<file path="config.mk">
export PLATFORM = asap7
export DESIGN_NAME = reg_file_ser_master
export DESIGN_NICKNAME = d
export VERILOG_FILES = /design/src/rtl/reg_file_pkg.sv /design/src/rtl/reg_file_ser_master.sv
export SDC_FILE = /design/constraint.sdc
export NUM_CORES = 1
export LEC_CHECK = 0
export ABC_AREA = 1
export BUFFER_PORTS_ARGS = -buffer_cell BUFx4_ASAP7_75t_R
export CORE_UTILIZATION = 46
export CORNER = WC
export DETAILED_ROUTE_END_ITERATION = 8
export GPL_ROUTABILITY_DRIVEN = 0
export HOLD_SLACK_MARGIN = 5.0
export MAX_ROUTING_LAYER = M5
export PLACE_DENSITY = 0.81
export SYNTH_ARGS = -nofsm -noshare
export SYNTH_HDL_FRONTEND = slang
export SYNTH_SLANG_ARGS = --single-unit
</file>
<file path="constraint.sdc">
# times in ps, capacitances in fF
create_clock -name CLK -period 330 [get_ports CLK]
set_input_delay 66 -clock CLK [delete_from_list [all_inputs] [get_ports CLK]]
set_output_delay 66 -clock CLK [all_outputs]
set_load 5 [all_outputs]
</file>
<file path="src/rtl/reg_file_pkg.sv">
// reg_file_pkg: shared defaults, FSM states and frame lengths for the reg_file serial master
package reg_file_pkg;
  localparam int DEF_ADDR_W = 4;
  localparam int DEF_DATA_W = 8;
  localparam int WR_FRAME_LEN = DEF_ADDR_W + DEF_DATA_W;
  localparam int RD_ADDR_LEN = DEF_ADDR_W;
  typedef enum logic [2:0] {IDLE, ADDR, WDATA, RWAIT, RDATA, RESP} state_t;
  function automatic int max3(input int a, input int b, input int c);
    return a > b ? (a > c ? a : c) : (b > c ? b : c);
  endfunction
endpackage

</file>
<file path="src/rtl/reg_file_ser_master.sv">
// reg_file_ser_master: serialises host read/write requests onto the reg_file 1-bit interface
module reg_file_ser_master
  import reg_file_pkg::*;
#(
  parameter int ADDR_W = DEF_ADDR_W,
  parameter int DATA_W = DEF_DATA_W,
  parameter int RD_LAT = 1
) (
  input  logic              CLK,
  input  logic              RST,
  input  logic              REQ_VALID,
  output logic              REQ_READY,
  input  logic              REQ_WR,
  input  logic [ADDR_W-1:0] REQ_ADDR,
  input  logic [DATA_W-1:0] REQ_WDATA,
  output logic              RSP_VALID,
  input  logic              RSP_READY,
  output logic [DATA_W-1:0] RSP_RDATA,
  output logic              WR_EN,
  output logic              RD_EN,
  output logic              DIN,
  input  logic              DOUT
);
  localparam int CW = $clog2(max3(ADDR_W, DATA_W, RD_LAT) + 1);
  localparam int TW = ADDR_W + DATA_W;
  state_t state;
  logic [CW-1:0] cnt;
  logic [TW-1:0] tx;
  logic last;
  assign last = cnt == '0;
  always_ff @(posedge CLK) begin
    if (RST) begin
      state <= IDLE;
      cnt <= '0;
      tx <= '0;
      REQ_READY <= 1'b0;
      RSP_VALID <= 1'b0;
      RSP_RDATA <= '0;
      WR_EN <= 1'b0;
      RD_EN <= 1'b0;
      DIN <= 1'b0;
    end else begin
      case (state)
        IDLE: begin
          if (REQ_VALID && REQ_READY) begin
            state <= ADDR;
            REQ_READY <= 1'b0;
            WR_EN <= REQ_WR;
            RD_EN <= !REQ_WR;
            DIN <= REQ_ADDR[ADDR_W-1];
            tx <= {REQ_ADDR, REQ_WDATA} << 1;
            cnt <= CW'(ADDR_W - 1);
          end else REQ_READY <= 1'b1;
        end
        ADDR: begin
          DIN <= tx[TW-1];
          tx <= tx << 1;
          cnt <= cnt - 1'b1;
          if (last && WR_EN) begin
            state <= WDATA;
            cnt <= CW'(DATA_W - 1);
          end else if (last) begin
            RD_EN <= 1'b0;
            DIN <= 1'b0;
            state <= RD_LAT == 1 ? RDATA : RWAIT;
            cnt <= CW'(RD_LAT == 1 ? DATA_W - 1 : RD_LAT - 2);
          end
        end
        WDATA: begin
          DIN <= last ? 1'b0 : tx[TW-1];
          tx <= tx << 1;
          cnt <= cnt - 1'b1;
          if (last) begin
            state <= IDLE;
            WR_EN <= 1'b0;
            REQ_READY <= 1'b1;
          end
        end
        RWAIT: begin
          cnt <= last ? CW'(DATA_W - 1) : cnt - 1'b1;
          if (last) state <= RDATA;
        end
        RDATA: begin
          RSP_RDATA <= {RSP_RDATA[DATA_W-2:0], DOUT};
          cnt <= cnt - 1'b1;
          if (last) begin
            state <= RESP;
            RSP_VALID <= 1'b1;
          end
        end
        RESP: begin
          if (RSP_READY) begin
            state <= IDLE;
            RSP_VALID <= 1'b0;
            REQ_READY <= 1'b1;
          end
        end
        default: state <= IDLE;
      endcase
    end
  end
endmodule

</file>
# --- Word level (Yosys, flattened, before mapping) ---
# Cells that the tools add are included.
totals:
  regBits: 32
  inputBits: 18
op_classes:
  addsub: 1
  n_eq_ne: 11
  n_mux: 29
  n_reduce_logical: 22
op_table:
  columns: ["cell", "count"]
  rows:
  - ["$pmux W12 S2", 1]
  - ["$mux W3", 6]
  - ["$pmux W3 S6", 1]
  - ["$pmux W4 S4", 1]
  - ["$mux W12", 1]
  - ["$mux W4", 3]
  - ["$ne A2 B2 Y1 const B", 6]
  - ["$mux W1", 11]
  - ["$reduce_and A3 Y1", 3]
  - ["$reduce_and A4 Y1", 2]
  - ["$reduce_bool A2 Y1", 4]
  - ["$eq A3 B2 Y1 const B", 2]
  - ["$eq A3 B3 Y1 const B", 2]
  - ["$pmux W1 S2", 3]
  - ["$pmux W1 S3", 2]
  - ["$reduce_and A2 Y1", 3]
  - ["$reduce_bool A3 Y1", 2]
  - ["$logic_not A4 Y1", 1]
  - ["$reduce_bool A4 Y1", 1]
  - ["$reduce_or A2 Y1", 2]
  - ["$sub A4 B1 Y4 const B", 1]
  - ["$eq A3 B1 Y1 const B", 1]
  - ["$logic_not A3 Y1", 1]
  - ["$logic_and A1 B1 Y1", 2]
  - ["$logic_not A1 Y1", 1]

# --- Depth between registers and ports, before layout ---
# Gate-level depths: netlist of run 1.
depth:
  depth_word: 4
  ltp_mapped: 9
  depth_no_buf: 7

# --- Worst setup path after synthesis of run 1 ---
# No wires, ideal clock.
synth_path:
  path_kind: "reg2reg"
  from: "register REQ_READY"
  to: "register tx[10]"
  t_arrival_ps: 347.7
  slack_ps: -46.2
  stages_incl_launch_ff: 9
  period_less_slack_ps: 376.2
  cell_sequence: "DFFHQNx1 -> INVx1 -> AND2x2 -> NAND2x2 -> NAND2x2 -> INVx3 -> BUFx6f -> AO21x2 -> NOR2x2"
synth_via:
  elab_chain_len: 3
synth_lines:
  columns: ["element", "line", "source"]
  rows:
  - ["from (decl)", "reg_file_ser_master.sv:12", "output logic REQ_READY,"]
  - ["from (signal assigned)", "reg_file_ser_master.sv:36", "REQ_READY <= 1'b0;"]
  - ["from (signal assigned)", "reg_file_ser_master.sv:47", "REQ_READY <= 1'b0;"]
  - ["from (signal assigned)", "reg_file_ser_master.sv:53", "end else REQ_READY <= 1'b1;"]
  - ["$logic_and A1 B1 Y1", "reg_file_ser_master.sv:45", "if (REQ_VALID && REQ_READY) begin"]
  - ["$ne A2 B2 Y1 (no source line)", null, null]
  - ["$reduce_and A2 Y1 (no source line)", null, null]
  - ["to (signal assigned)", "reg_file_ser_master.sv:51", "tx <= {REQ_ADDR, REQ_WDATA} << 1;"]
  - ["to (signal assigned)", "reg_file_ser_master.sv:57", "tx <= tx << 1;"]
  - ["to (signal assigned)", "reg_file_ser_master.sv:71", "tx <= tx << 1;"]
  - ["to (decl)", "reg_file_ser_master.sv:28", "logic [TW-1:0] tx;"]
# Every way passes these cells.
# A chain may end at the register's enable or synchronous reset.

# --- Worst setup path in the final report of run 1 ---
layout_path:
  from: "register state[1]"
  to: "register RD_EN"
layout_via:
  elab_chain_len: 3
  word_cells_on_any_way: 8
  classes_between: "4 x eq/ne; 1 x mux; 3 x reduce/logical"
layout_lines:
  columns: ["element", "line", "source"]
  rows:
  - ["from (decl)", "reg_file_ser_master.sv:26", "state_t state;"]
  - ["from (signal assigned)", "reg_file_ser_master.sv:65", "state <= RD_LAT == 1 ? RDATA : RWAIT;"]
  - ["$eq A3 B1 Y1 / $logic_not A3 Y1 (equally long branches)", "reg_file_ser_master.sv:43", "case (state)"]
  - ["$ne A2 B2 Y1 (no source line) / $reduce_bool A2 Y1 (equally long branches)", null, null]
  - ["$reduce_and A4 Y1 (no source line)", null, null]
  - ["to (signal assigned)", "reg_file_ser_master.sv:49", "RD_EN <= !REQ_WR;"]
  - ["to (decl)", "reg_file_ser_master.sv:20", "output logic RD_EN,"]
# Several ways; a longest one is shown, not always the timed one.

==> out/results.ini, run 1 <==
[timing]
fin_ws_ps = -33.0
slew_violations = 0
worst_pin_slew_ps = 144
period_minus_slack_ps = 363
finalSetupViolations = 30
fmax_mhz = 2750
whs_ps = 29.6
rsz0062_at_grt = yes
hold_violations = 0
finalClockSkew_ps = 7.59
slew_headroom_pct = 55.1
period_share_pct = 110

[synth]
ys_types = 23
syn-num-nets = 242
yosysTopAreaCellShare_pct = 33.0
yosysTopAreaCell = DFFHQNx1
syn-instance-count = 224
synth_area_per_cell_sq_um = 0.122
synthTopCellsByArea = DFFHQNx1 33%, NOR2x1 13%, OA21x2 6.3%, NOR2x2 5.9%, AOI21x1 5.5%
synth_seq_cells = 31
synth_warnings = 1
yosysSeqAreaShare_pct = 33.0
syn_area_sq_um = 27.4

[final_layout]
layout.cells.non_filler = 346
drive_above_1_share_pct = 47.9
area_growth_pct = 31.7
nNetsFinal = 307
fin_area_sq_um = 36.1
diodes = 0

[routing]
m3WireLength_um = 255
drtPass1Iterations = 2
wl_m4_um = 27
num_vias = 1997
routed_via_density = 5.77
m2_length_um = 194
drc = 0
wirelength_um = 497
antenna_left = 0
initialDrtViolationCount = 24
detail_route.wl_per_cell_um = 1.44

[pwr]
vdd_drop_max_mv = 4.07
power_w = 0.000665
sequentialPowerShare_pct = 26.1
clockPowerShare_pct = 8.7
p_leak_nw = 492
switching_share_pct = 45.4
switching_power_w = 0.000302
power.density_nw_per_um2 = 18400
internal-power_w = 0.000362
combinationalPowerShare_pct = 65.2

[place]
dp.cells = 328
dp.final_hpwl_um = 356
pre_cts_ws_ps = -34.6
post_dp_cell_area_sq_um = 33.5
io_buffer_count = 30

[global_route]
overflow = 0
grt_pass1_vias = 1980
grt_pass1_wl_um = 844
grt_use_total_pct = 8.70
grt_max_degree = 26

[clock_network]
clkSinkCount = 31
tritoncts = done
clk_latency_ps = 77
clk_path_buf_depth = 2
clkTransAtPathRegs_ps = 47
htreeDepth = 2
cts_root_buf = BUFx2
cts_made_buffers = 5

[floorplan]
initial_utilization_pct = 47.3
ios = 31
die-area_sq_um = 94.4
rows = 28
core-area_sq_um = 58.0
die_h_um = 9.72
die_w_um = 9.72

[job]
drv_cap = 0

[hold_path]
hp-class = in2reg

[run_status]
violations = negative setup slack
status = finished, violations left

[worst_setup_path]
critPathLaunchType = register
endpoint_kind = register
cp_max_fo = 4
critPathRequiredTime_ps = 382
worst-endpoint-arrival_ps = 415
setup.worst_path.class = reg2reg

==> final timing paths <==
kind	start	slack (ps)	cells after the start	end
hold reg to reg	RD_EN	95	3	RD_EN
hold / removal	REQ_ADDR[3]	30	3	DIN
setup / recovery	state[1]	-33	7	RD_EN
setup reg to reg	state[1]	-33	7	RD_EN
==> final cells by class <==
cell class | count | area, sq um
repair buffers | 67 | 6.46
well taps | 56 | 1.63
clock inverters | 1 | 0.0729
multi-input cells | 149 | 16.4
clock buffers | 7 | 0.685
inverters | 33 | 1.62
repair inverters | 2 | 0.146
flip-flops and latches | 31 | 9.04
fillers | 287 | 21.9
==> cells in the final DEF (no fill, tap or decap) <==
cell,instances
INVx4,1
NAND3x1,4
NAND2x2,6
BUFx10,1
BUFx6f,8
BUFx3,8
DFFHQNx1,31
NAND2x1,8
OR4x1,1
AO21x1,17
INVx2,6
BUFx4f,1
NOR2x2,17
OAI22x1,1
AND2x4,1
AND3x1,1
BUFx2,26
INVx1,26
NOR2x1,35
OR3x1,2
INVx3,2
AO21x2,9
AND2x2,2
AOI21x1,13
NOR3x1,2
OA21x2,17
BUFx4,30
INVx6,1
NAND3x2,2
AND3x2,1
OAI21x1,10
==> per-layer routing <==
layer / share of wire, % / vias up / GRT usage (%)
M1: - / 837 / -
M2: 39 / 1055 / 14.3
M3: 51 / 79 / 13.8
M4: 5.4 / 26 / 2.15
M5: 3.8 / 0 / 2.29
M6: 0 / 0 / -
M7: 0 / - / -
==> synthesized netlist by cell type <==
library cell / instances
NOR2x1: 41
DFFHQNx1: 31
INVx1: 31
AO21x1: 17
OA21x2: 17
AOI21x1: 13
NOR2x2: 11
NAND2x1: 10
OAI21x1: 10
AO21x2: 9
NAND3x1: 6
BUFx2: 5
NAND2x2: 4
AND2x2: 3
BUFx6f: 3
AND3x1: 2
BUFx3: 2
INVx3: 2
NOR3x1: 2
OR3x1: 2
BUFx12f: 1
OAI22x1: 1
OR4x1: 1
==> state kept, by name, summed over array words and instances, names as in the netlist <==
signal	cells
tx	11
RSP_RDATA	8
cnt	4
state	3
DIN	1
RD_EN	1
REQ_READY	1
RSP_VALID	1
WR_EN	1
==> logic make-up after synthesis <==
kind of cell / Yosys count / synth area share (%)
DFF: 31 / 33.0
AOI/OAI and AO/OA: 67 / 25.4
and+or+nand+nor: 82 / 31.6
buffers and inverters: 44 / 10.0
==> timing repair <==
action / CTS / global route
gates resized for setup: 23 / 5
hold buffers: 0 / 0
endpoints found under the hold margin: 0 / 0
gates cloned: 3 / 0
pin swaps: 8 / 5
setup endpoints to repair: 32 / 32
setup buffers: 4 / 3
==> worst max-delay path, cell delays in order, from the launching register on <==
cell	delay, ps
DFFHQNx1	120
BUFx3	57
NAND3x2	31
NOR2x1	35
BUFx3	38
AOI21x1	21
NAND3x1	18
AOI21x1	18
==> through the flow <==
stage | util, % | setup TNS [ps]
global route | 62.2 | -1149
global placement | 57.8 | -552
detailed placement | 57.8 | -606
CTS | 61.4 | -762
finish | 62.2 | -827
floorplan | - | -409
==> power by group through the flow <==
stage | sequential (W) | clock [W] | combinational [W]
5_1_grt | 0.000176 | 0.0000626 | 0.000452
6_report | 0.000174 | 0.0000578 | 0.000434
2_1_floorplan | 0.000177 | 0 | 0.000331
4_1_cts | 0.000174 | 0.0000588 | 0.000424
3_3_place_gp | 0.000178 | 0 | 0.000394
3_5_place_dp | 0.000179 | 0 | 0.000397
Power figures use the tool's default switching activity.
==> run 2, diff against run 1 <==
ABC_AREA = not set   (was 1)
PLACE_DENSITY = 0.82   (was 0.81)
==> run 2 against run 1 <==
The run still ends with negative setup slack unresolved. Flip-flop and latch count unchanged. Synthesized cell count decreased by 5.8%. Via count increased by 0.15%. Critical path depth decreased by 2. Register-to-register slack improved by 26 ps. Largest cell class unchanged. Largest power group unchanged.
==> out/results.ini, run 2 <==
[run_status]
status = finished, violations left
violations = negative setup slack

[final_layout]
fillers = 272  ; -5.2%
final_cell_mix = 31 x DFFHQNx1, 30 x BUFx4, 22 x INVx1
top_register = tx
largest_reg_flops = 11  ; unchanged
area_growth_pct = 25.1
drive_above_1_share_pct = 46.1  ; -1.8 points
layout.cells.non_filler = 312  ; -9.8%
mostFrequentLayoutCell = DFFHQNx1
reg.largest.list = tx (11), RSP_RDATA (8), cnt (4)
diodes = 0  ; unchanged
nNetsFinal = 277  ; -9.8%

[synth]
synth.most_common_cell = DFFHQNx1
yosysSeqAreaShare_pct = 33.9  ; +0.87 points
synth_warnings = 1  ; unchanged
async_reset_ff_share_pct = 0  ; unchanged
syn_area_sq_um = 26.7  ; -2.6%
ys_types = 32  ; +39%
yosysTopAreaCell = DFFHQNx1
synthTopCellsByArea = DFFHQNx1 34%, AOI211x1 7.2%, NAND2x1 5.6%, OA211x2 5.2%, OR3x1 4.9%
syn-instance-count = 211  ; -5.8%
yosysTopAreaCellShare_pct = 33.9  ; +0.87 points
syn-num-nets = 229  ; -5.4%
synth_seq_cells = 31  ; unchanged
synth_area_per_cell_sq_um = 0.127  ; +3.4%
synth_ff_type = DFFHQNx1
synthTopCellsByCount = 31 x DFFHQNx1, 23 x INVx1, 17 x NAND2x1

[timing]
period_minus_slack_ps = 337  ; -26.0 ps
hold_violations = 0  ; unchanged
fin_ws_ps = -7.03  ; +26.0 ps
finalSetupViolations = 5  ; -83%
fmax_mhz = 2970  ; +7.7%
whs_ps = 20.5  ; -9.11 ps
slew_violations = 0  ; unchanged
rsz0062_at_grt = yes
period_share_pct = 102  ; -7.9 points
slew_headroom_pct = 71.3  ; +16 points
finalClockSkew_ps = 6.06  ; -1.53 ps
worst_pin_slew_ps = 92.0  ; -51.5 ps

[pwr]
power.density_nw_per_um2 = 9160  ; -50%
sequentialPowerShare_pct = 40.2  ; +14 points
switching_power_w = 0.000107  ; -65%
vdd_drop_max_mv = 2.10  ; -48%
power_w = 0.000306  ; -54%
combinationalPowerShare_pct = 46.5  ; -19 points
internal-power_w = 0.000199  ; -45%
p_leak_nw = 461  ; -6.2%
switching_share_pct = 34.9  ; -11 points
clockPowerShare_pct = 13.4  ; +4.7 points

[place]
dp.final_hpwl_um = 360  ; +1.2%
io_buffer_count = 30  ; unchanged
dp.cells = 296  ; -9.8%
pre_cts_ws_ps = -12.8  ; +21.8 ps

[routing]
drtPass1Iterations = 3  ; +1
wl_m4_um = 35  ; +30%
wirelength_um = 485  ; -2.4%
top_layer = M5
routed_via_density = 6.41  ; +11%
antenna_left = 0  ; unchanged
m3WireLength_um = 231  ; -9.4%
initialDrtViolationCount = 36  ; +50%
drc = 0  ; unchanged
num_vias = 2000  ; +0.15%
detail_route.wl_per_cell_um = 1.55  ; +8.2%
m2_length_um = 196  ; +1.0%

[clock_network]
clkSinkCount = 31  ; unchanged
htreeDepth = 2  ; unchanged
tritoncts = done
cts_root_buf = BUFx2
clk_latency_ps = 73  ; -4 ps
clkTransAtPathRegs_ps = 42  ; -5 ps
cts_made_buffers = 5  ; unchanged
clk_path_buf_depth = 2  ; unchanged

[floorplan]
rows = 27  ; -3.6%
core-area_sq_um = 55.1  ; -4.9%
die_h_um = 9.62  ; -1.0%
initial_utilization_pct = 48.4  ; +1.2 points
die-area_sq_um = 92.5  ; -2.0%
ios = 31  ; unchanged
die_w_um = 9.62  ; -1.0%

[worst_setup_path]
rr_worst_depth = 5  ; -2
worstReg2RegStart = state[1]
rrSetupSlack_ps = -7  ; +26 ps
setup.worst_path.class = reg2reg
critPathRequiredTime_ps = 381  ; about the same
endpoint_kind = register
r2r-end = state[2]
worst-endpoint-arrival_ps = 388  ; -27 ps
critPathLaunchType = register
setup.worst_path.start = state[1]
cp-endpoint = state[2]
cp_max_fo = 5  ; +1

[global_route]
grt_use_total_pct = 8.76  ; +0.057 points
overflow = 0  ; unchanged
grt_max_degree = 16  ; -38%
grt_pass1_wl_um = 788  ; -6.6%
grt_pass1_vias = 1851  ; -6.5%

[hold_path]
hp-class = in2reg

[job]
drv_cap = 0  ; unchanged

==> run 2: cell types whose count changed in the layout (fill, tap and decap cells not counted), moves of 11 or more <==
cell and change:
NOR2x1 -31, NOR2x2 -16, OR2x2 +13, OR3x1 +13
AO21x1 -12, OA211x2 +12, AND4x1 +11, AOI211x1 +11
==> run 2: cell families after synthesis <==
| kind of cell | after synthesis | share of synthesized area [%] |
|---|---|---|
| compound gates | 48 | 23.4 |
| xor+xnor | 1 | 0.601 |
| simple gates | 83 | 29.8 |
| flops | 31 | 33.9 |
| buf+inv | 48 | 12.3 |
==> run 2: power groups by stage <==
| stage | sequential [W] | combinational (W) | clock, W |
|---|---|---|---|
| after CTS | 0.000123 | 0.000137 | 0.0000418 |
| final | 0.000123 | 0.000142 | 0.0000409 |
| after detailed placement | 0.000127 | 0.000134 | 0 |
| after global placement | 0.000127 | 0.000133 | 0 |
| after global routing | 0.000124 | 0.000148 | 0.0000444 |
| after floorplan | 0.000126 | 0.000111 | 0 |
==> run 2: layer usage <==
metal | vias up | GRT usage [%]
M6 | 0 | -
M5 | 0 | 2.76
M3 | 91 | 12.2
M1 | 825 | -
M2 | 1062 | 15.7
M4 | 22 | 2.28
M7 | - | -
==> run 2: through the flow <==
step	setup TNS (ps)	utilization (%)	instance area, sq um
after floorplan	-23.0	-	26.9
after global placement	-32.0	57.5	31.7
after detailed placement	-54.4	57.5	31.7
after CTS	-32.2	59.0	32.5
after global routing	-159	60.6	33.4
final	-19.5	60.6	33.4
==> run 2: area by class of cell <==
type                       instances  area [sq um]  area share, %
inverter                          23          1.02           3.06
tap                               54          1.57           4.72
sequential                        31          9.04           27.1
clock buffer                       6         0.437           1.31
multi-input combinational        132          14.6           43.7
timing repair buffer              66          6.72           20.1
==> run 2: worst min-delay path by stage <==
stage / startpoint / end / slack [ps] / cells after the start
5_1_grt: RST / cnt[3] / 17 / 2
4_1_cts: RST / cnt[3] / 19 / 2
3_3_place_gp: tx[9] / tx[9] / 84 / 1
3_5_place_dp: tx[7] / tx[7] / 85 / 1
2_1_floorplan: tx[10] / tx[10] / 82 / 1
6_report: RST / cnt[3] / 21 / 2
==> run 2: worst max-delay path: stages, from the launching register on <==
cell,delay [ps]
DFFHQNx1,112
BUFx3,51
BUFx3,32
AO21x1,31
OR4x1,62
AOI221x1,26
==> run 2: timing repair <==
action | 4_1_cts | 5_1_grt
endpoints found under the setup margin | 12 | 28
gates resized for setup | 3 | 8
hold buffers | 0 | 0
setup buffers | 4 | 6
pin swaps | 5 | 3
==> run 3, diff against run 2 <==
CORE_ASPECT_RATIO = 0.75   (was not set)
==> run 3 against run 2 <==
The flow still finishes with violations (negative setup slack). Combinational power increased by 5%. Utilization fell by 0.45 points. Setup slack lost 12 ps. Die area up 0.33%. Non-clock buffer count increased by 4. Maximum frequency down 3.5%. Clock power is 27% higher. Final cell count unchanged.
==> out/results.ini, run 3 (synthesis results as in run 2) <==
[final_layout]
final_cell_mix = 31 x DFFHQNx1, 30 x BUFx4, 25 x BUFx2
regArea_sq_um = 9.04  ; unchanged
nNetsFinal = 281  ; +1.4%
largest_reg_flops = 11  ; unchanged
fillers = 262  ; -3.7%
diodes = 0  ; unchanged
top_register = tx
multi_input_area_sq_um = 14.9  ; +2.4%
mostFrequentLayoutCell = DFFHQNx1
area_growth_pct = 27.7
drive_above_1_share_pct = 48.5  ; +2.4 points
fin_util_pct = 60.1  ; -0.45 points
reg.largest.list = tx (11), RSP_RDATA (8), cnt (4)

[worst_setup_path]
setup.worst_path.class = reg2reg
worst-endpoint-arrival_ps = 420  ; +32 ps
critPathRequiredTime_ps = 400  ; +20 ps
cp_max_fo = 5  ; unchanged
critPathLaunchType = register
endpoint_kind = register

[clock_network]
clkSinkCount = 31  ; unchanged
tritoncts = done
clk_path_buf_depth = 2  ; unchanged
cts_root_buf = BUFx2
cts_hold_buffers = 0  ; unchanged
clkTransAtPathRegs_ps = 47  ; +5 ps
cts_made_buffers = 5  ; unchanged
clk_latency_ps = 77  ; +4 ps
htreeDepth = 2  ; unchanged

[timing]
period_share_pct = 106  ; +3.7 points
period_minus_slack_ps = 349  ; +12.3 ps
whs_ps = 11.5  ; -8.96 ps
fmax_mhz = 2860  ; -3.5%
finalSetupViolations = 20  ; +15
slew_violations = 0  ; unchanged
hold_violations = 0  ; unchanged
rsz0062_at_grt = yes
slew_headroom_pct = 62.4  ; -8.8 points
fin_ws_ps = -19.3  ; -12.3 ps
worst_pin_slew_ps = 120  ; +28.2 ps
finalClockSkew_ps = 8.20  ; +2.14 ps

[place]
dp.final_hpwl_um = 360  ; about the same
pre_cts_ws_ps = -22.3  ; -9.45 ps
io_buffer_count = 30  ; unchanged

[pwr]
vdd_drop_max_mv = 2.65  ; +26%
p_leak_nw = 476  ; +3.3%
power.density_nw_per_um2 = 9510  ; +3.9%

[routing]
num_vias = 2029  ; +1.5%
routed_via_density = 6.50  ; +1.5%
drtPass1Iterations = 4  ; +1
antenna_left = 0  ; unchanged
wirelength_um = 500  ; +3.1%
initialDrtViolationCount = 25  ; -31%
drc = 0  ; unchanged
detail_route.wl_per_cell_um = 1.60  ; +3.1%

[floorplan]
ios = 31  ; unchanged
die_w_um = 10.8  ; +12%
initial_utilization_pct = 47.1  ; -1.3 points
core-area_sq_um = 56.7  ; +2.9%
die-area_sq_um = 92.8  ; +0.33%
rows = 24  ; -11%
die_h_um = 8.60  ; -11%

[run_status]
violations = negative setup slack
status = finished, violations left

[global_route]
overflow = 0  ; unchanged
grt_max_degree = 15  ; -1
grt_use_total_pct = 9.00  ; +0.25 points
grt_pass1_wl_um = 836  ; +6.1%
grt_pass1_vias = 1896  ; +2.4%

[job]
drv_cap = 0  ; unchanged

[hold_path]
hp-class = in2reg

==> run 3: worst paths after layout <==
kind	start	to	slack [ps]	cells after the start
setup / recovery	state[1]	cnt[1]	-19	5
hold / removal	RST	state[2]	12	2
setup reg to reg	state[1]	cnt[1]	-19	5
hold reg to reg	tx[6]	tx[6]	84	1
==> run 3: final cells by class <==
class	instances	area share, %
flip-flops and latches	31	26.5
clock buffers	8	1.97
multi-input cells	132	43.8
repair buffers	70	20.5
inverters	23	3.08
well taps	48	4.11
==> run 3: worst max-delay path, stage by stage, from the launching register on <==
cell	delay, ps
DFFHQNx1	118
BUFx3	57
NAND3x2	20
AO21x1	42
OA211x2	56
OA211x2	49
==> run 3: routing by layer <==
metal | track usage, % | wire (um) | share of wire [%]
M6 | - | 0 | 0
M3 | 12.1 | 225 | 45
M5 | 3.41 | 25 | 5.0
M2 | 16.3 | 197 | 39
M7 | - | 0 | 0
M4 | 2.34 | 51 | 10
==> run 3: stage by stage <==
step	power [W]	TNS (ps)	area, sq um	std cells
after floorplan	0.000237	-23.0	26.9	211
after global placement	0.000259	-81.6	31.6	294
after detailed placement	0.000260	-150	31.6	294
after CTS	0.000319	-107	33.4	308
after global routing	0.000335	-317	34.1	312
final	0.000324	-147	34.1	312
==> run 3: repair_timing <==
item / CTS / global route
gates cloned: 1 / 0
pin swaps: 10 / 7
resized for setup: 15 / 12
setup endpoints to repair: 21 / 29
setup buffers: 5 / 4
==> run 3: power breakdown <==
| part | total [W] | switching, W | internal (W) |
|---|---|---|---|
| logic | 0.000149 | 0.0000732 | 0.0000758 |
| registers | 0.000123 | 0.00000976 | 0.000113 |
| clock network | 0.0000518 | 0.0000289 | 0.0000229 |
| total | 0.000324 | 0.000112 | 0.000212 |
